--- config.mk ---
export PLATFORM = asap7
export DESIGN_NAME = pipeline_ctrl
export DESIGN_NICKNAME = d
export VERILOG_FILES = /design/src/rtl/pipeline_ctrl_pkg.sv /design/src/rtl/pipeline_ctrl_forward_unit.sv /design/src/rtl/pipeline_ctrl.sv
export SDC_FILE = /design/constraint.sdc
export NUM_CORES = 1
export LEC_CHECK = 0
export ABC_AREA = 1
export BUFFER_PORTS_ARGS = -buffer_cell BUFx2_ASAP7_75t_R
export CAP_MARGIN = 20
export CORE_MARGIN = 1.2
export CORE_UTILIZATION = 40
export CORNER = TC
export CTS_BUF_LIST = BUFx2_ASAP7_75t_R BUFx4_ASAP7_75t_R BUFx8_ASAP7_75t_R
export DETAILED_ROUTE_END_ITERATION = 6
export PLACE_DENSITY = 0.69
export SYNTH_ARGS = -nofsm -noshare
export SYNTH_HDL_FRONTEND = slang
export SYNTH_SLANG_ARGS = --single-unit
--- constraint.sdc ---
# times in ps, capacitances in fF
create_clock -name clk_i -period 265 [get_ports clk_i]
set_clock_uncertainty 5 [all_clocks]
set_input_delay 13.25 -clock clk_i [delete_from_list [all_inputs] [get_ports clk_i]]
set_output_delay 13.25 -clock clk_i [all_outputs]
set_load 0.5 [all_outputs]
--- src/rtl/pipeline_ctrl_pkg.sv ---
// Shared types for the pipeline hazard/stall controller: forwarding selects,
// controller FSM states and the destination-match helper used by forwarding.
package pipeline_ctrl_pkg;

    typedef enum logic [1:0] {
        FWD_NONE = 2'd0,
        FWD_MEM  = 2'd1,
        FWD_WB   = 2'd2
    } fwd_sel_t;

    typedef enum logic {
        CTRL_RUN      = 1'b0,
        CTRL_MEM_WAIT = 1'b1
    } ctrl_state_t;

    // x0 is hard-wired to zero, so a write to it never produces a usable result
    function automatic logic rd_match(input logic wr, input logic [4:0] rd, input logic [4:0] rs);
        return wr && (rd != 5'd0) && (rd == rs);
    endfunction

endpackage

--- src/rtl/pipeline_ctrl_forward_unit.sv ---
// Operand bypass select for one EX source register; the younger (MEM) result
// takes precedence over the older (WB) one.
module forward_unit
    import pipeline_ctrl_pkg::*;
(
    input  logic [4:0] ex_rs_addr_i,
    input  logic       mem_write_rd_i,
    input  logic [4:0] mem_rd_addr_i,
    input  logic       wb_write_rd_i,
    input  logic [4:0] wb_rd_addr_i,
    output fwd_sel_t   fwd_sel_o
);

    // Pick the newest in-flight producer of this operand
    always_comb begin
        if (rd_match(mem_write_rd_i, mem_rd_addr_i, ex_rs_addr_i)) begin
            fwd_sel_o = FWD_MEM;
        end else if (rd_match(wb_write_rd_i, wb_rd_addr_i, ex_rs_addr_i)) begin
            fwd_sel_o = FWD_WB;
        end else begin
            fwd_sel_o = FWD_NONE;
        end
    end

endmodule

--- src/rtl/pipeline_ctrl.sv ---
// Pipeline control: data-memory wait/timeout FSM, load-use interlock, redirect
// flushes and EX operand forwarding for a five-stage in-order core.
module pipeline_ctrl
    import pipeline_ctrl_pkg::*;
#(
    parameter int MEM_TIMEOUT = 255
) (
    input  logic       clk_i,
    input  logic       rstn_i,
    input  logic [4:0] id_rs1_addr_i,
    input  logic [4:0] id_rs2_addr_i,
    input  logic [4:0] ex_rs1_addr_i,
    input  logic [4:0] ex_rs2_addr_i,
    input  logic       ex_write_rd_i,
    input  logic [4:0] ex_rd_addr_i,
    input  logic       ex_wb_use_mem_i,
    input  logic       ex_load_pc_i,
    input  logic       mem_write_rd_i,
    input  logic [4:0] mem_rd_addr_i,
    input  logic       mem_oper_valid_i,
    input  logic       dmem_ack_i,
    input  logic       wb_write_rd_i,
    input  logic [4:0] wb_rd_addr_i,
    output logic       pc_stall_o,
    output logic       ifid_stall_o,
    output logic       ifid_flush_o,
    output logic       idex_stall_o,
    output logic       idex_flush_o,
    output logic       exmem_stall_o,
    output logic       exmem_flush_o,
    output logic [1:0] fwd_rs1_sel_o,
    output logic [1:0] fwd_rs2_sel_o,
    output logic       bus_err_o
);

    localparam int CW = $clog2(MEM_TIMEOUT + 1);

    ctrl_state_t   state_q, state_d;
    logic [CW-1:0] cnt_q, cnt_d;
    logic          mem_hold_s;
    logic          timeout_s;
    logic          hazard_en_s;
    logic          load_use_s;
    logic          redirect_s;
    fwd_sel_t      fwd_rs1_s;
    fwd_sel_t      fwd_rs2_s;

    // Memory wait FSM next state, wait counter and hold/timeout decode
    always_comb begin
        state_d    = state_q;
        cnt_d      = cnt_q;
        mem_hold_s = 1'b0;
        timeout_s  = 1'b0;
        case (state_q)
            CTRL_RUN: begin
                if (mem_oper_valid_i && !dmem_ack_i) begin
                    mem_hold_s = 1'b1;
                    state_d    = CTRL_MEM_WAIT;
                    cnt_d      = CW'(1);
                end else begin
                    cnt_d      = '0;
                end
            end
            CTRL_MEM_WAIT: begin
                if (dmem_ack_i) begin
                    state_d = CTRL_RUN;
                    cnt_d   = '0;
                end else if (cnt_q >= CW'(MEM_TIMEOUT)) begin
                    timeout_s = 1'b1;
                    state_d   = CTRL_RUN;
                    cnt_d     = '0;
                end else begin
                    mem_hold_s = 1'b1;
                    cnt_d      = cnt_q + CW'(1);
                end
            end
            default: begin
                state_d = CTRL_RUN;
                cnt_d   = '0;
            end
        endcase
    end

    // Controller state and wait counter registers
    always_ff @(posedge clk_i or negedge rstn_i) begin
        if (!rstn_i) begin
            state_q <= CTRL_RUN;
            cnt_q   <= '0;
        end else begin
            state_q <= state_d;
            cnt_q   <= cnt_d;
        end
    end

    // Redirect outranks load-use; both are masked while memory holds the pipe
    always_comb begin
        hazard_en_s = !mem_hold_s && !timeout_s;
        redirect_s  = hazard_en_s && ex_load_pc_i;
        load_use_s  = hazard_en_s && !ex_load_pc_i && ex_wb_use_mem_i &&
                      (rd_match(ex_write_rd_i, ex_rd_addr_i, id_rs1_addr_i) ||
                       rd_match(ex_write_rd_i, ex_rd_addr_i, id_rs2_addr_i));
    end

    // On timeout the upstream stages stay frozen while the failed MEM op is bubbled out
    always_comb begin
        pc_stall_o    = 1'b0;
        ifid_stall_o  = 1'b0;
        ifid_flush_o  = 1'b0;
        idex_stall_o  = 1'b0;
        idex_flush_o  = 1'b0;
        exmem_stall_o = 1'b0;
        exmem_flush_o = 1'b0;
        bus_err_o     = 1'b0;
        if (rstn_i) begin
            pc_stall_o    = mem_hold_s || timeout_s || load_use_s;
            ifid_stall_o  = mem_hold_s || timeout_s || load_use_s;
            ifid_flush_o  = redirect_s;
            idex_stall_o  = mem_hold_s || timeout_s;
            idex_flush_o  = redirect_s || load_use_s;
            exmem_stall_o = mem_hold_s;
            exmem_flush_o = timeout_s;
            bus_err_o     = timeout_s;
        end else begin
            bus_err_o     = 1'b0;
        end
    end

    forward_unit u_fwd_rs1 (
        .ex_rs_addr_i   (ex_rs1_addr_i),
        .mem_write_rd_i (mem_write_rd_i),
        .mem_rd_addr_i  (mem_rd_addr_i),
        .wb_write_rd_i  (wb_write_rd_i),
        .wb_rd_addr_i   (wb_rd_addr_i),
        .fwd_sel_o      (fwd_rs1_s)
    );

    forward_unit u_fwd_rs2 (
        .ex_rs_addr_i   (ex_rs2_addr_i),
        .mem_write_rd_i (mem_write_rd_i),
        .mem_rd_addr_i  (mem_rd_addr_i),
        .wb_write_rd_i  (wb_write_rd_i),
        .wb_rd_addr_i   (wb_rd_addr_i),
        .fwd_sel_o      (fwd_rs2_s)
    );

    assign fwd_rs1_sel_o = fwd_rs1_s;
    assign fwd_rs2_sel_o = fwd_rs2_s;

endmodule

After elaboration in Yosys (flattened, before gate mapping)
Cells that the tools add are included.
{ "word_totals": {"word_cells": 58, "reg_bits": 9} }
{ "op_classes": {"n_bitwise": 1, "addsub": 1, "eq_ne": 6, "n_reduce_logical": 26, "n_mux": 21, "order_cmp": 1} }
{ "op_table": {"columns": ["op", "count"], "rows": [
  ["$eq 5x5->1", 6],
  ["$mux 8", 2],
  ["$pmux 8 s2", 1],
  ["$logic_and 1x1->1", 15],
  ["$reduce_bool 5->1", 3],
  ["$mux 1", 13],
  ["$add 8x1->8 const B", 1],
  ["$ge 8x8->1 const B", 1],
  ["$mux 2", 4],
  ["$logic_not 1->1", 4],
  ["$logic_or 1x1->1", 4],
  ["$pmux 1 s2", 1],
  ["$not 1->1", 1]
]} }

Depth between registers and ports, before layout
{ "logic_depth": {"ltp_word": 11, "ltp_mapped": 7} }

By module
Synthesis repeated with hierarchy kept, for this count alone.
{ "unflattened": {"hier_cells": 135, "area_unflattened_um2": 18.415} }
{ "by_module_without_submodules": {"columns": ["mod", "area_each_um2", "cells_each", "seq_area_each_um2", "n_inst"], "rows": [
  ["pipeline_ctrl", 10.950, 79, 3.412, 1],
  ["forward_unit", 3.732, 28, 0.000, 2]
]} }

Worst setup path before layout
No wires, ideal clock.
{ "synth_timing": {"path_kind": "reg-to-reg", "from": "register cnt_q[0]", "to": "register cnt_q[6]", "setup_slack_ps": 51.1, "path_stages_with_launch": 6, "path_buffers": 0, "t_arrival_ps": 181.3, "setup_time_ps": 27.6, "required_ps": 232.4, "path_cell_list": "DFFASRHQNx1 > NOR2x2 > AND2x4 > NAND2x2 > OAI21x1 > AOI21x1"} }
{ "synth_between": {"elab_chain_len": 4, "elab_cells_between_ends": 5, "classes_between": "add/sub: 1; order compare: 1; mux: 3"} }
{ "synth_lines": {"columns": ["item", "line", "rtl"], "rows": [
  ["start: declaration", "pipeline_ctrl.sv:39", "logic [CW-1:0] cnt_q, cnt_d;"],
  ["start signal: assignment", "pipeline_ctrl.sv:91", "cnt_q <= cnt_d;"],
  ["$add 8x1->8 / $ge 8x8->1 (equally long branches)", "pipeline_ctrl.sv:74, pipeline_ctrl.sv:68", null],
  ["$mux 8 (*)", "pipeline_ctrl.sv:68", "end else if (cnt_q >= CW'(MEM_TIMEOUT)) begin"],
  ["$mux 8 (*)", "pipeline_ctrl.sv:65", "if (dmem_ack_i) begin"],
  ["$pmux 8 s2 (*)", "pipeline_ctrl.sv:54", "case (state_q)"],
  ["via cnt_d[6]", "pipeline_ctrl.sv:39", null]
]} }
The timed path passes the listed nets; every way through them passes the cells marked *.

Worst setup path after layout
{ "layout_timing": {"from": "register cnt_q[0]", "to": "output bus_err_o"} }
{ "layout_between": {"elab_chain_len": 5} }
{ "layout_lines": {"columns": ["item", "line", "rtl"], "rows": [
  ["$ge 8x8->1", "pipeline_ctrl.sv:68", null],
  ["$mux 1", "pipeline_ctrl.sv:68", null],
  ["$mux 1", "pipeline_ctrl.sv:65", null],
  ["$mux 1", "pipeline_ctrl.sv:54", null],
  ["$mux 1", "pipeline_ctrl.sv:114", "if (rstn_i) begin"],
  ["end: declaration", "pipeline_ctrl.sv:33", "output logic bus_err_o"]
]} }
No other way between the ends.

==> results.txt <==
Final TNS setup = 0 ps
leakage power figure = 16.33 nW
Syn Std Cell Area = 16.65 sq um
Die W = 8.851 um
status = complete, no violations
worst min-delay path category = in2async
Largest stage delay, worst path = 76 ps
slowest CP cell = DFFASRHQNx1
Reg clk slew, reported paths = 18 ps
Initial DRC Count = 15
core area = 39.57 sq um
PD cells = 5138 mW/mm^2
H-tree depth = 1
post-synthesis xor/xnor area fraction = 0.3082
GRT Util Overall = 0.05896
Overflow after GRT = 0
Startpoint Class = register
DP Cell Count = 230
synth top area cells = DFFASRHQNx1 20%, XNOR2x2 18%, XOR2x2 13%, NAND2x1 6.3%, NOR2x1 6.3%
Final Slew Violations = 0
global-route wire length before repair = 596 um
max-capacitance violation count = 0
vias in the first global route = 1,391
reg2reg path depth = 6
Synth Warn # = 1
Gate Count Post-Synth = 123
worst skew pair latency = 39 ps
final WL = 348 um
commonest cells in the netlist = 19 x XNOR2x2, 13 x XOR2x2, 12 x NAND2x1, 12 x NOR2x1, 11 x INVx1
Reg area = 3.412 sq um
starting density of the core = 0.4208
Setup CP Type = reg2out
drt pass-1 iters = 2
Num CTS Buffers = 3
Non-Filler Instances = 239
Die ar. = 78.34 sq um
drc violations = 0
Final Hold Fails = 0
crit-path cells = NOR2x2, AND2x4, NAND2x2, NOR2x1, AND3x1, BUFx2
vias = 1,285
Finished Core Util = 0.5789
Synth top area share = 0.2049
Yosys top cell by area = DFFASRHQNx1
fin crit period = 253.9 ps
adder-cell share of the synthesized area = 0
Port-buffer cells = 55
worst rel slew slack = 0.8464
Fillers = 206
syn avg cell area = 0.1354 sq um
Worst EP arrival = 236 ps
compound-cell area share of the yosys netlist = 0.07180
Die Y = 8.851 um
area occupied by multi-input gates = 12.45 sq um
most common cell in the netlist = XNOR2x2
row cnt = 23
final antenna-violating net count = 0
clock sink count = 9
Nets = 238
diode count = 0
Design Power = 0.0001177 W
routability congestion estimate = 0.5140
part of the Yosys area used for sequential elements = 0.2049
Max clock buf depth = 2
largest family of logic cells by synthesized area = simple AND/OR/NAND/NOR gates
post-detail-place hpwl = 318.7 um
wire per inst = 1.456 um
post-CTS sizing = 0
Layout area overhead = 37.57%
Worst Path Required = 247 ps
clk root buf = BUFx2
Worst VDD drop = 0.001398 V
Avg Vias per Cell = 5.377
share of cells above drive strength 1 = 0.5596
FMAX = 3.938 GHz
Setup crit end kind = output pin
Yosys cell types = 21
Most used DFF post-synth = DFFASRHQNx1
largest net degree at the start of global routing = 10
asr flop ratio synth = 1.000
RSZ-0062 raised after global routing = false
# setup viols final = 0
crit-path max FO = 4
Seq cells post-synth = 9
num ports = 56
Tightest Pin Transition = 49.14 ps
TritonCTS clock tree = built
period utilisation layout = 0.9581
simple-gate share of the synthesized area = 0.3678
-- cells by family (layout without fill, tap and decap cells) --
group           Yosys count  after routing
xor+xnor                 32             32
buf+inv                  15             77
simple gates             55             55
compound gates           11             11
flops                     9              9
other cells               1              9
-- per-stage QoR --
step	setup slack [ps]	area (sq um)	hold slack, ps
2_1_floorplan	51.06	17.00	-12.91
3_3_place_gp	34.12	22.21	14.01
3_5_place_dp	29.89	22.21	14.57
4_1_cts	8.660	22.82	7.663
5_1_grt	1.153	22.91	7.633
6_report	11.09	22.91	7.696
-- critical path: cells and delay by family (launching register included) --
family / cells / cell delay [ps]
DFF: 1 / 76
buffers and inverters: 1 / 20
and+or+nand+nor: 5 / 100
-- sequential cells by signal (all words and copies together), names as in the netlist --
register,flops
cnt_q,8
state_q,1
-- metal layers --
metal / track usage / wire [um]
M2: 0.1073 / 115
M3: 0.1133 / 158
M4: 0.03122 / 38
M5: 0.03861 / 36
M6: 0 / 0
M7: 0 / 0
-- path summary, 6_finish.rpt --
kind,startpoint,endpoint,slack (ps)
hold / removal,rstn_i,cnt_q[4],8
setup reg to reg,cnt_q[0],cnt_q[6],41
setup / recovery,cnt_q[0],bus_err_o,11
min in group clk_i,mem_oper_valid_i,cnt_q[0],11
max in group asynchronous,rstn_i,cnt_q[2],229
hold reg to reg,cnt_q[7],cnt_q[7],62
-- cells in the final DEF (no fill, tap or decap), types with 3 or more instances in the layout --
cell	instances
XNOR2x2	19
NOR2x2	4
BUFx2	61
AND3x1	7
OAI21x1	3
NAND2x1	12
TIEHIx1	9
AO21x1	3
INVx1	11
DFFASRHQNx1	9
XOR2x2	13
AOI21x1	5
NAND3x1	5
NOR2x1	12
BUFx3	3
NOR3x1	5
OR3x1	4
-- power by group --
part	switching [W]	total (W)	internal, W
Combinational	0.0000266	0.0000616	0.0000350
Clock	0.0000140	0.0000293	0.0000152
Sequential	0.00000162	0.0000268	0.0000251
Total	0.0000422	0.000118	0.0000754
-- cell type report --
class	instances	share of cell area
multi-input cells	98	0.5436
tie cells	9	0.01719
inverters	13	0.02610
clock buffers	4	0.01273
well taps	46	0.05856
repair buffers	60	0.1929
flip-flops and latches	9	0.1489
-- what timing repair did --
| item | 4_1_cts | 5_1_grt |
|---|---|---|
| setup endpoints to repair | 3 | 2 |
| hold buffers | 2 | 0 |
| hold endpoints to repair | 9 | 0 |
| setup buffers | 2 | 1 |
| pin swaps | 2 | 0 |
(Power assumes the default switching activity.)
